[config.mk]
export PLATFORM = ihp-sg13g2
export DESIGN_NAME = mse_serial_slave
export DESIGN_NICKNAME = d
export VERILOG_FILES = /design/src/rtl/mse_serial_slave.sv
export SDC_FILE = /design/constraint.sdc
export NUM_CORES = 1
export LEC_CHECK = 0
export ABC_AREA = 1
export BUFFER_PORTS_ARGS = -buffer_cell sg13g2_buf_4
export CORE_AREA = 18 18 101 104
export DETAILED_ROUTE_END_ITERATION = 6
export DIE_AREA = 0 0 119 122
export GPL_ROUTABILITY_DRIVEN = 0
export PLACE_DENSITY = 0.8
export SETUP_SLACK_MARGIN = 0.2
export SKIP_CTS_REPAIR_TIMING = 1
export SYNTH_ARGS = -nofsm -noshare
export SYNTH_HDL_FRONTEND = slang
export SYNTH_SLANG_ARGS = --single-unit
[constraint.sdc]
create_clock -name csi_MCLK_clk -period 1.7 [get_ports csi_MCLK_clk]
set_clock_uncertainty 0.05 [all_clocks]
set_input_delay 0.51 -clock csi_MCLK_clk [delete_from_list [all_inputs] [get_ports csi_MCLK_clk]]
set_output_delay 0.51 -clock csi_MCLK_clk [all_outputs]
set_load 0.02 [all_outputs]
[src/rtl/mse_serial_slave.sv]
// mse_serial_slave: slave endpoint of the MSE serial link.
// A frame opens on a falling SLE. The slave samples SDI at mid-bit and drives SDO
// MSB first. The received word goes out on a rx_valid/rx_ready handshake, and the
// word to return comes in through tx_data/tx_load.
// Optional build macro MSE_SLAVE_PARITY_EN adds an even-parity bit to each frame.
module mse_serial_slave #(
  parameter int WIDTH       = 8,
  parameter int CLK_PER_BIT = 4
) (
  input  logic             csi_MCLK_clk,
  input  logic             rsi_MRST_reset_n,
  input  logic             sdi_i,
  input  logic             sle_i,
  output logic             sdo_o,
  output logic             sdo_dir,
  output logic             srdy_o,
  output logic             srdy_dir,
  output logic [WIDTH-1:0] rx_data,
  output logic             rx_valid,
  input  logic             rx_ready,
  input  logic [WIDTH-1:0] tx_data,
  input  logic             tx_load,
  output logic             tx_busy,
  output logic             frame_err,
  output logic             overrun
);

`ifdef MSE_SLAVE_PARITY_EN
  localparam int FRAME_BITS = WIDTH + 1;
`else
  localparam int FRAME_BITS = WIDTH;
`endif
  localparam int DIV_W = (CLK_PER_BIT > 2) ? $clog2(CLK_PER_BIT) : 1;
  localparam int BIT_W = $clog2(FRAME_BITS + 1);
  localparam logic [DIV_W-1:0] DIV_HALF = DIV_W'(CLK_PER_BIT / 2);
  localparam logic [DIV_W-1:0] DIV_LAST = DIV_W'(CLK_PER_BIT - 1);
  localparam logic [BIT_W-1:0] BIT_LAST = BIT_W'(FRAME_BITS - 1);

  typedef enum logic [1:0] {IDLE, SHIFT, DONE} state_t;

  state_t state, state_next;

  logic sdi_meta, sdi_s;
  logic sle_meta, sle_s, sle_q;

  logic [DIV_W-1:0]      div_cnt;
  logic [BIT_W-1:0]      bit_cnt;
  logic [FRAME_BITS-1:0] tx_shift;
  logic [FRAME_BITS-2:0] rx_shift;
  logic [WIDTH-1:0]      tx_buf;

  logic                  sle_fall;
  logic                  sample_pt;
  logic                  bit_end;
  logic                  last_sample;
  logic                  abort;
  logic                  commit;
  logic                  par_err;
  logic                  parity_ok;
  logic [FRAME_BITS-1:0] rx_full;
  logic [WIDTH-1:0]      rx_word;
  logic [FRAME_BITS-1:0] tx_frame;

  // Two-flop synchronisers for the pin inputs, plus a delayed SLE copy for edge detection.
  // They reset to 0, so an SLE that is already low when reset is released is never seen as a falling edge.
  always_ff @(posedge csi_MCLK_clk or negedge rsi_MRST_reset_n) begin
    if (!rsi_MRST_reset_n) begin
      sdi_meta <= 1'b0;
      sdi_s    <= 1'b0;
      sle_meta <= 1'b0;
      sle_s    <= 1'b0;
      sle_q    <= 1'b0;
    end else begin
      sdi_meta <= sdi_i;
      sdi_s    <= sdi_meta;
      sle_meta <= sle_i;
      sle_s    <= sle_meta;
      sle_q    <= sle_s;
    end
  end

  assign sle_fall    = sle_q & ~sle_s;
  assign sample_pt   = (state == SHIFT) && (div_cnt == DIV_HALF);
  assign bit_end     = (state == SHIFT) && (div_cnt == DIV_LAST);
  assign last_sample = sample_pt && (bit_cnt == BIT_LAST);
  assign abort       = (state == SHIFT) && sle_s;

  // Assemble the frame as it stands after this clock's sample, and check its parity when enabled.
  always_comb begin
    rx_full = {rx_shift, sdi_s};
`ifdef MSE_SLAVE_PARITY_EN
    rx_word   = rx_full[FRAME_BITS-1:1];
    parity_ok = ~(^rx_full);
    tx_frame  = {tx_buf, ^tx_buf};
`else
    rx_word   = rx_full;
    parity_ok = 1'b1;
    tx_frame  = tx_buf;
`endif
    commit  = last_sample & ~abort & parity_ok;
    par_err = last_sample & ~abort & ~parity_ok;
  end

  // Frame state register.
  always_ff @(posedge csi_MCLK_clk or negedge rsi_MRST_reset_n) begin
    if (!rsi_MRST_reset_n) state <= IDLE;
    else                   state <= state_next;
  end

  // Next-state logic. A frame ends at the mid-bit sample of its last bit, and an SLE that rises earlier aborts it.
  always_comb begin
    state_next = state;
    case (state)
      IDLE:    if (sle_fall) state_next = SHIFT;
      SHIFT: begin
        if (abort)            state_next = IDLE;
        else if (last_sample) state_next = DONE;
      end
      DONE:    if (sle_s) state_next = IDLE;
      default: state_next = IDLE;
    endcase
  end

  // Bit timing counters and the tx/rx shift registers.
  always_ff @(posedge csi_MCLK_clk or negedge rsi_MRST_reset_n) begin
    if (!rsi_MRST_reset_n) begin
      div_cnt  <= '0;
      bit_cnt  <= '0;
      tx_shift <= '0;
      rx_shift <= '0;
    end else if (state == IDLE) begin
      if (sle_fall) begin
        div_cnt  <= '0;
        bit_cnt  <= '0;
        tx_shift <= tx_frame;
        rx_shift <= '0;
      end
    end else if (state == SHIFT) begin
      if (bit_end) begin
        div_cnt  <= '0;
        bit_cnt  <= bit_cnt + 1'b1;
        tx_shift <= {tx_shift[FRAME_BITS-2:0], 1'b0};
      end else begin
        div_cnt <= div_cnt + 1'b1;
      end
      if (sample_pt) rx_shift <= rx_full[FRAME_BITS-2:0];
    end
  end

  // Local-side state: tx buffer, received word, handshake, error pulse, overrun and SRDY enable.
  always_ff @(posedge csi_MCLK_clk or negedge rsi_MRST_reset_n) begin
    if (!rsi_MRST_reset_n) begin
      tx_buf    <= '0;
      rx_data   <= '0;
      rx_valid  <= 1'b0;
      overrun   <= 1'b0;
      frame_err <= 1'b0;
      srdy_dir  <= 1'b0;
    end else begin
      srdy_dir  <= 1'b1;
      frame_err <= abort | par_err;
      if (tx_load && !tx_busy) tx_buf <= tx_data;
      if (commit) begin
        if (!rx_valid || rx_ready) begin
          rx_data  <= rx_word;
          rx_valid <= 1'b1;
        end else begin
          overrun <= 1'b1;
        end
      end else if (rx_valid && rx_ready) begin
        rx_valid <= 1'b0;
      end
    end
  end

  assign sdo_o   = (state == SHIFT) & tx_shift[FRAME_BITS-1];
  assign sdo_dir = (state != IDLE);
  assign tx_busy = (state != IDLE);
  assign srdy_o  = srdy_dir & (state == IDLE) & ~rx_valid;

endmodule

# Word level (Yosys, flattened, before mapping)

Cells that the tools add are included.

Register bits: 48
Bits in latches: 0
RAM bits: 0
ROM bits: 0
Input port bits: 14
Output and inout bits: 16
Word-level logic and storage cells: 82
Memories: 0

$add $sub $neg: 2
Multipliers: 0
Div/mod/pow operators: 0
Magnitude comparators: 0
Equality and inequality tests: 9
Shifts and indexed selects: 0
Mux-type cells: 24
Bitwise operators: 9
Reduce and logical (&&, ||, !) cells: 22

Operators with widths:

| kind                                                                     | count |
|---|---|
| 8-bit 2-to-1 mux                                                         | 4 |
| 7-bit 2-to-1 mux                                                         | 4 |
| 2-bit 2-to-1 mux                                                         | 8 |
| 4-bit 2-to-1 mux                                                         | 4 |
| 2-bit nonzero test                                                       | 5 |
| 3-bit AND reduction                                                      | 3 |
| 2-bit AND reduction                                                      | 4 |
| 2-bit == test (second input constant)                                    | 3 |
| 1-bit logical AND                                                        | 6 |
| 2-bit one-hot mux with 3 select lines                                    | 1 |
| 1-bit AND                                                                | 5 |
| 4-bit by 1-bit adder with 4-bit output (second input constant)           | 1 |
| 4-bit by 3-bit == test with 1-bit output (second input constant)         | 1 |
| 2-bit inequality test (second input constant)                            | 2 |
| 1-bit inverter                                                           | 4 |
| 1-bit 2-to-1 mux                                                         | 3 |
| 3-bit inequality test (second input constant)                            | 1 |
| 2-bit by 1-bit adder with 2-bit output (second input constant)           | 1 |
| 2-bit by 1-bit == test with 1-bit output (second input constant)         | 1 |
| 1-bit logical NOT                                                        | 2 |
| 2-bit logical NOT                                                        | 1 |
| 2-bit by 1-bit inequality test with 1-bit output (second input constant) | 1 |
| 1-bit logical OR                                                         | 1 |

# Logic depth before layout (Yosys ltp)

Gate-level depths: netlist of run 1.

Depth after elaboration: 6
Depth in mapped cells: 8
Depth with buffers taken out: 7

# Least setup slack after synthesis of run 1

Ideal clock, no wire load.

Kind: flip-flop to output port
From: register state[1]
To: output srdy_o
Data arrival time: 0.735 ns
Required time: 1.140 ns
Slack: 0.405 ns
Cell stages (with the launch flop): 4
Buffers on the path: 0
Cells stage by stage: dfrbpq_1 nor2_2 inv_1 nor3_1

Word-level cells in the longest chain between the ends: 3

Ends and longest elaborated chain:

| element                  | RTL line | text |
|---|---|---|
| start: declaration       | 41       | `state_t state, state_next;` |
| start signal: assignment | 107      | `else state <= state_next;` |
| 2-bit logical NOT        | 179      | `assign srdy_o = srdy_dir & (state == IDLE) & ~rx_valid;` |
| 1-bit AND (2 in series)  | 179      |  |
| end: declaration         | 16       | `output logic srdy_o,` |

Every way passes these cells.

# Worst setup path after layout of run 1

From: register state[1]
To: output sdo_o

Word-level cells in the longest chain between the ends: 2

Ends and longest elaborated chain:

| element                                  | RTL line | text |
|---|---|---|
| 2-bit by 1-bit == test with 1-bit output | 176      | `assign sdo_o = (state == SHIFT) & tx_shift[FRAME_BITS-1];` |
| 1-bit AND                                | 176      |  |
| end: declaration                         | 14       | `output logic sdo_o,` |

Every way passes these cells.

==> results of run 1 <==
state kept, by name, indices dropped and copies added (netlist names), 2 cells and up:
register / cells
rx_shift: 7
state: 2
tx_buf: 8
div_cnt: 2
rx_data: 8
tx_shift: 8
bit_cnt: 4
worst paths after layout:
check | startpoint | endpoint | slack (ps) | depth (start not counted)
max reg2reg | state[0] | tx_shift[0] | 510 | 7
min reg2reg | sle_meta | sle_s | 150 | 0
max | state[1] | sdo_o | 300 | 4
min in group asynchronous | rsi_MRST_reset_n | tx_buf[5] | 420 | 1
min | sle_meta | sle_s | 150 | 0
max in group asynchronous | rsi_MRST_reset_n | rx_data[7] | 740 | 3
layout make-up:
class	instances	area, µm²	share of cell area (%)
sequential	48	2351	55.38
timing repair buffer	47	551.6	12.99
multi-input combinational	125	1051	24.74
clock buffer	9	130.6	3.077
tie	1	7.258	0.1709
inverter	28	154.2	3.632
report_power, final:
group	internal [mW]	switching [mW]	total, mW
sequential	1.78	0.0726	1.85
combinational	0.125	0.175	0.300
clock	0.194	0.221	0.416
total	2.10	0.469	2.57
worst max-delay path, stage by stage (launching register included):
cell and delay [ps]:
dfrbpq_1 210, inv_1 60, nand2_1 130, nor2_1 100, buf_4 120
per-stage QoR:
step	cell area, µm²	hold WS, ps	total power [mW]	cells
2_1_floorplan	3622	133.6	2.053	209
3_3_place_gp	4099	134.0	2.148	247
3_5_place_dp	4099	134.5	2.167	247
4_1_cts	4229	147.1	2.584	256
5_1_grt	4246	152.9	2.687	258
6_report	4246	146.6	2.566	258
cell families after synthesis:
logic type | synth area share [%]
multiplexers | 1.002
AO/OA/AOI/OAI | 9.568
flip-flops | 64.93
other | 0.2004
AND/OR/NAND/NOR | 18.44
buffers and inverters | 5.862
layout by cell type, fill, tap and decap left out, types with 4 or more instances in the layout:
master and n:
nand2_1 49, buf_1 18, nand2b_1 4, dfrbpq_1 48, buf_4 38, a21oi_1 18, nor2_1 17, nand3_1 6
inv_1 27, o21ai_1 19
layer usage:
metal / vias up / share of wire, % / routed length, µm / track usage (%)
Metal5: - / 0 / 0 / 0
Metal4: 0 / 1.7 / 88 / 0
Metal3: 14 / 43 / 2179 / 8.125
Metal2: 582 / 55 / 2805 / 14.78
Metal1: 798 / - / - / -
==> impl_metrics.py, run 1 <==
metrics = {
    "routing": {
        "wl_per_cell_um": 19.66,
        "drcViolationCount": 0,
        "vias": 1394,
        "routed_wl_um": 5073,
        "first_pass_iters": 4,
        "dr.first_iter.drc_count": 60,
        "ant_nets": 0,
        "via_per_inst": 5.403,
    },
    "power_and_ir_drop": {
        "ir_drop_v": 0.005639,
        "p_per_area_mw_per_mm2": 604.4,
        "p_leak_nw": 189.3,
    },
    "grt": {
        "grt_pass1_vias": 1450,
        "antenna_found_initial": 0,
        "grt.overflow.total": 0,
        "grt_use_total_pct": 5.490,
        "grt_pass1_wl_um": 8460,
        "grt_max_degree": 9,
    },
    "clock_network": {
        "clockRootBuffer": "buf_4",
        "cts.sinks": 48,
        "insertion_delay_ps": 220,
        "cts_buffers": 9,
        "clk_pin_slew_ps": 40,
        "cts_tree": "done",
        "cts_max_path_buffers": 2,
        "htree_levels": 3,
    },
    "cells_and_area": {
        "nNetsFinal": 274,
        "n_antenna_cell": 0,
        "syn2layout_area_growth_pct": 17.23,
        "final_util_pct": 61.84,
        "layout-drive-gt1-share_pct": 16.67,
        "fillCellCount": 345,
    },
    "timing": {
        "period_needed_ps": 1402,
        "fin_ws_ps": 297.9,
        "finalHoldViolations": 0,
        "worstMarginPinSlew_ps": 379.2,
        "rsz0062_at_grt": "false",
        "finalCritPeriodShare_pct": 82.48,
        "finalSetupTns_ps": 0,
        "max_freq_mhz": 713.2,
        "finalMaxSlewViolations": 0,
        "finalSetupViolations": 0,
        "max_slew_margin_pct": 84.88,
        "drv_fanout": 0,
    },
    "die": {
        "pin_count": 30,
        "taps": 0,
        "dieHeight_um": 122,
        "num_rows": 22,
        "coreArea_mm2": 0.006866,
        "dieArea_mm2": 0.01452,
        "die_x_um": 119,
        "initial_utilization_pct": 52.75,
    },
    "worst_setup_path": {
        "cp_max_fo": 4,
        "crit_arrival_ps": 840,
        "critPathKind": "register to output pin",
        "required_ps": 1140,
        "end_kind": "output pin",
        "start_kind": "register",
    },
    "run_status": {
        "status": "completed",
    },
    "place": {
        "pre_cts_ws_ps": 350.4,
        "place.detailed.hpwl_um": 3938,
        "port-buffer-count": 29,
    },
    "synthesis": {
        "synth_warnings": 1,
        "synth_cell_types": 21,
        "synthTopCellsByCount": "nand2_1, dfrbpq_1, inv_1",
        "synth_nets": 223,
        "synth_most_common_cell": "nand2_1",
        "yosys_register_bits": 48,
        "yosys_most_used_dff": "dfrbpq_1",
        "synthCells": 209,
        "synth_top_area_cell": "dfrbpq_1",
        "synthTopCellsByArea": "dfrbpq_1, nand2_1, o21ai_1",
        "synthesis.area_mm2": 0.003622,
        "avgSynthCellArea_um2": 17.33,
        "ys_seq_area_share_pct": 64.93,
        "synth.top_cell.area_share_pct": 64.93,
    },
    "worst_hold_path": {
        "hold_path_class": "register to register",
    },
    "flow_run": {
        "drv_cap": 0,
    },
}
No activity file was read; power rests on OpenSTA's default activity.
==> run 2: changes to the inputs <==
--- a/config.mk
+++ b/config.mk
@@ -7,11 +7,11 @@
 export LEC_CHECK = 0
 export ABC_AREA = 1
 export BUFFER_PORTS_ARGS = -buffer_cell sg13g2_buf_4
-export CORE_AREA = 18 18 101 104
+export CORE_AREA = 18 18 105 108
 export DETAILED_ROUTE_END_ITERATION = 6
-export DIE_AREA = 0 0 119 122
+export DIE_AREA = 0 0 123 126
 export GPL_ROUTABILITY_DRIVEN = 0
-export PLACE_DENSITY = 0.8
+export PLACE_DENSITY = 0.76
 export SETUP_SLACK_MARGIN = 0.2
 export SKIP_CTS_REPAIR_TIMING = 1
 export SYNTH_ARGS = -nofsm -noshare
==> constraint.sdc (replaced) <==
create_clock -name csi_MCLK_clk -period 1.2 [get_ports csi_MCLK_clk]
set_clock_uncertainty 0.05 [all_clocks]
set_input_delay 0.36 -clock csi_MCLK_clk [delete_from_list [all_inputs] [get_ports csi_MCLK_clk]]
set_output_delay 0.36 -clock csi_MCLK_clk [all_outputs]
set_load 0.02 [all_outputs]
==> run 2 against run 1 <==
Compared with the run above:
- highest routed layer is now Metal5
- total power increased by 49%
- utilization increased by 0.48 points
- the run now ends with setup timing unresolved
- count of clock-buffer cells in the layout unchanged
- worst hold slack about the same
- critical path depth unchanged
- sequential share of layout area decreased by 5.0 points
- sequential cell count unchanged
- clock power increased by 44%
- combinational power increased by 96%
- worst setup slack got worse by 300 ps
- register-to-register slack got worse by 400 ps
==> impl_metrics.py, run 2 (synthesis gave the netlist of run 1 again) <==
metrics = {
    "grt": {
        "antenna_found_initial": 0,
        "grt.overflow.total": 0,
        "grt_pass1_wl_um": 8740,
        "grt_use_total_pct": 5.149,
        "grt_pass1_vias": 1517,
        "grt_max_degree": 9,
    },
    "routing": {
        "drcViolationCount": 0,
        "vias": 1500,
        "routed_wl_um": 5861,
        "via_per_inst": 5.415,
        "dr.first_iter.drc_count": 54,
        "first_pass_iters": 4,
        "wl_per_cell_um": 21.16,
        "ant_nets": 0,
    },
    "timing": {
        "finalSetupViolations": 1,
        "whs_ps": 146.3,
        "finalMaxSlewViolations": 0,
        "rsz0062_at_grt": "true",
        "drv_fanout": 0,
        "max_freq_mhz": 829.4,
        "worstMarginPinSlew_ps": 224.9,
        "finalCritPeriodShare_pct": 100.5,
        "finalHoldViolations": 0,
        "max_slew_margin_pct": 91.03,
        "fin_ws_ps": -5.679,
        "period_needed_ps": 1206,
    },
    "worst_setup_path": {
        "rr_startpoint": "state[1]",
        "start_kind": "register",
        "crit_arrival_ps": 800,
        "critical_path.endpoint": "sdo_o",
        "cp_max_fo": 4,
        "required_ps": 790,
        "critPathKind": "register to output pin",
        "r2r-end": "tx_shift[3]",
        "cp-startpoint": "state[1]",
        "end_kind": "output pin",
        "rrSetupSlack_ps": 110,
        "r2r_cells": 8,
    },
    "place": {
        "place.detailed.hpwl_um": 4003,
        "pre_cts_ws_ps": 77.65,
        "port-buffer-count": 29,
    },
    "cells_and_area": {
        "final_common_cell": "dfrbpq_1",
        "layout-drive-gt1-share_pct": 36.82,
        "n_antenna_cell": 0,
        "final_cell_mix": "dfrbpq_1, buf_4, inv_1, nand2_1, nand2_2",
        "nNetsFinal": 293,
        "largestRegisters": "rx_data: 8 flops, tx_buf: 8 flops, tx_shift: 8 flops",
        "syn2layout_area_growth_pct": 29.26,
    },
    "die": {
        "pin_count": 30,
        "die_x_um": 123,
        "dieArea_mm2": 0.01550,
        "initial_utilization_pct": 48.21,
        "dieHeight_um": 126,
        "coreArea_mm2": 0.007512,
        "num_rows": 23,
        "taps": 0,
    },
    "clock_network": {
        "clockRootBuffer": "buf_4",
        "cts_max_path_buffers": 2,
        "cts_buffers": 9,
        "cts.sinks": 48,
        "insertion_delay_ps": 230,
        "htree_levels": 3,
        "clk_pin_slew_ps": 50,
        "cts_tree": "done",
    },
    "power_and_ir_drop": {
        "seqPwrFrac_pct": 69.1,
        "intPower_mw": 3.082,
        "p_leak_nw": 208.5,
        "ir_drop_v": 0.007004,
        "p_comb_share_pct": 15.3,
        "power_switching_share_pct": 19.62,
        "power.switching_mw": 0.7525,
        "p_per_area_mw_per_mm2": 819.2,
        "clkPwrFrac_pct": 15.6,
    },
    "worst_hold_path": {
        "hold_path_depth": 0,
        "hold_path_class": "register to register",
        "min-delay-start": "sdi_meta",
    },
    "run_status": {
        "status": "finished with violations",
        "failed_checks": "setup timing",
    },
    "flow_run": {
        "drv_cap": 0,
    },
}
-- run 2: changes by cell type in the layout (fill, tap and decap cells not counted), sizes merged --
cell and delta:
buf +19
-- run 2: through the flow --
step	utilization, %	cells	TNS, ps	instance area [µm²]	power [mW]
finish	62.32	277	-5.679	4681	3.835
global route	62.32	277	-177.3	4681	4.013
CTS	57.10	260	-157.5	4289	3.682
detailed placement	55.36	251	0	4159	3.084
global placement	55.36	251	0	4159	3.065
floorplan	-	209	0	3631	2.910
-- run 2: worst min-delay path by stage --
stage | slack (ps) | to
3_3_place_gp | 130 | sdi_s
4_1_cts | 150 | sdi_s
6_report | 150 | sdi_s
5_1_grt | 130 | sle_meta
3_5_place_dp | 130 | sdi_s
2_1_floorplan | 130 | sdi_s
-- run 2: power groups by stage --
stage | combinational, mW | sequential (mW) | clock [mW]
finish | 0.588 | 2.65 | 0.599
global route | 0.657 | 2.67 | 0.686
CTS | 0.443 | 2.62 | 0.620
detailed placement | 0.439 | 2.65 | 0
global placement | 0.424 | 2.64 | 0
floorplan | 0.289 | 2.62 | 0
-- run 2: worst max-delay path, cell delays in order, from the launching register on --
cell and delay [ps]:
dfrbpq_2 210, inv_1 60, nand2_2 90, nor2_2 80, buf_4 120
-- run 2: area by class of cell --
class,count,area (µm²)
Tie cell,1,7.258
Multi-Input combinational cell,125,1199
Sequential cell,48,2359
Clock buffer,9,130.6
Timing Repair Buffer,66,827.4
Inverter,28,157.9
Fill cell,382,2830
-- run 2: routing by layer --
layer   wire (µm)  global-route usage [%]  up-vias
Metal5          1                       0        -
Metal4        150                       0        2
Metal3       2411                   7.822       29
Metal2       3298                   13.58      640
Metal1          -                       -      829
==> run 3: changes to the inputs <==
--- a/config.mk
+++ b/config.mk
@@ -7,11 +7,12 @@
 export LEC_CHECK = 0
 export ABC_AREA = 1
 export BUFFER_PORTS_ARGS = -buffer_cell sg13g2_buf_4
-export CORE_AREA = 18 18 105 108
+export CORE_AREA = 18 18 115 118
 export DETAILED_ROUTE_END_ITERATION = 6
-export DIE_AREA = 0 0 123 126
+export DIE_AREA = 0 0 133 136
 export GPL_ROUTABILITY_DRIVEN = 0
-export PLACE_DENSITY = 0.76
+export MAX_ROUTING_LAYER = Metal4
+export PLACE_DENSITY = 0.64
 export SETUP_SLACK_MARGIN = 0.2
 export SKIP_CTS_REPAIR_TIMING = 1
 export SYNTH_ARGS = -nofsm -noshare
==> run 3 against run 2 <==
Compared with the run above:
- the run now ends clean
- sequential power about the same
- register-to-register slack improved by 30 ps
- sequential share of layout area increased by 0.058 points
- sequential cell count unchanged
- final area about the same
==> impl_metrics.py, run 3 (synthesis gave the netlist of run 1 again) <==
metrics = {
    "run_status": {
        "status": "completed",
    },
    "power_and_ir_drop": {
        "p_total_mw": 3.809,
        "p_per_area_mw_per_mm2": 814.0,
        "ir_drop_v": 0.005418,
        "p_leak_nw": 331.6,
    },
    "clock_network": {
        "clockRootBuffer": "buf_4",
        "cts_tree": "done",
        "clk_pin_slew_ps": 40,
        "cts.sinks": 48,
        "cts_max_path_buffers": 2,
        "htree_levels": 3,
        "cts_buffers": 9,
        "insertion_delay_ps": 230,
    },
    "die": {
        "pin_count": 30,
        "num_rows": 26,
        "initial_utilization_pct": 38.19,
        "dieHeight_um": 136,
        "taps": 0,
        "die_x_um": 133,
        "dieArea_mm2": 0.01809,
        "coreArea_mm2": 0.009482,
    },
    "worst_setup_path": {
        "start_kind": "register",
        "end_kind": "output pin",
        "cp_top_family": "flip-flops",
        "required_ps": 790,
        "slowest_delay_ps": 200,
        "critPathKind": "register to output pin",
        "cp_slowest_cell": "dfrbpq_2",
        "crit_chain": "nor2_2 -> inv_4 -> nor3_2 -> buf_4",
        "crit_arrival_ps": 790,
        "cp_max_fo": 5,
        "critPathBufInv": 2,
    },
    "cells_and_area": {
        "final_cell_mix": "dfrbpq_1, nand2_1, buf_4",
        "fillCellCount": 555,
        "n_antenna_cell": 0,
        "layout-drive-gt1-share_pct": 28.72,
        "final_common_cell": "dfrbpq_1",
        "multi_input_area_mm2": 0.001105,
        "final_area_mm2": 0.004679,
        "instances_no_fill": 282,
        "largestRegisters": "rx_data: 8 flops, tx_buf: 8 flops, tx_shift: 8 flops",
        "seq_area_mm2": 0.002361,
        "nNetsFinal": 298,
        "syn2layout_area_growth_pct": 29.21,
        "final_util_pct": 49.35,
    },
    "routing": {
        "dr.first_iter.drc_count": 55,
        "ant_nets": 0,
        "wl_per_cell_um": 20.48,
        "drcViolationCount": 0,
        "vias": 1489,
        "via_per_inst": 5.280,
        "routed_wl_um": 5776,
        "first_pass_iters": 4,
    },
    "grt": {
        "grt_use_total_pct": 6.096,
        "grt_pass1_wl_um": 8661,
        "grt_pass1_vias": 1429,
        "grt_max_degree": 9,
        "antenna_found_initial": 0,
        "grt.overflow.total": 0,
    },
    "timing": {
        "period_needed_ps": 1195,
        "finalCritPeriodShare_pct": 99.60,
        "max_slew_margin_pct": 91.21,
        "worstMarginPinSlew_ps": 220.4,
        "max_freq_mhz": 836.7,
        "finalSetupTns_ps": 0,
        "fin_ws_ps": 4.860,
        "rsz0062_at_grt": "true",
        "drv_fanout": 0,
        "whs_ps": 145.7,
        "finalSetupViolations": 0,
        "finalHoldViolations": 0,
        "finalMaxSlewViolations": 0,
    },
    "place": {
        "place.detailed.hpwl_um": 4101,
        "place_area_mm2": 0.004202,
        "port-buffer-count": 29,
        "pre_cts_ws_ps": 116.5,
        "dp.cells": 255,
    },
    "flow_run": {
        "drv_cap": 0,
    },
    "worst_hold_path": {
        "hold_path_class": "register to register",
    },
}
## run 3: layout make-up
cell class              instances  share of cell area (%)
multi-input cells             125                   23.61
flip-flops and latches         48                   50.45
clock buffers                   9                   2.792
inverters                      28                   3.412
tie cells                       1                  0.1551
repair buffers                 71                   19.58
## run 3: worst paths after layout
kind	startpoint	end	slack [ps]	cells after the start
worst min register to register	sdi_meta	sdi_s	150	0
worst max-delay path	state[0]	srdy_o	5	4
worst max register to register	state[0]	div_cnt[0]	140	9
worst min-delay path	sdi_meta	sdi_s	150	0
max in group asynchronous	rsi_MRST_reset_n	bit_cnt[2]	510	3
min in group asynchronous	rsi_MRST_reset_n	rx_shift[0]	290	1
## run 3: report_power, final
part,total [mW],switching [mW],internal [mW]
sequential,2.63,0.104,2.53
clock,0.602,0.326,0.276
combinational,0.578,0.291,0.287
## run 3: layer usage
layer	wire length [µm]	GRT usage [%]	part of all wire (%)
Metal3	2432	6.646	42
Metal4	57	0	0.99
Metal2	3286	11.43	57
Metal5	0	-	0
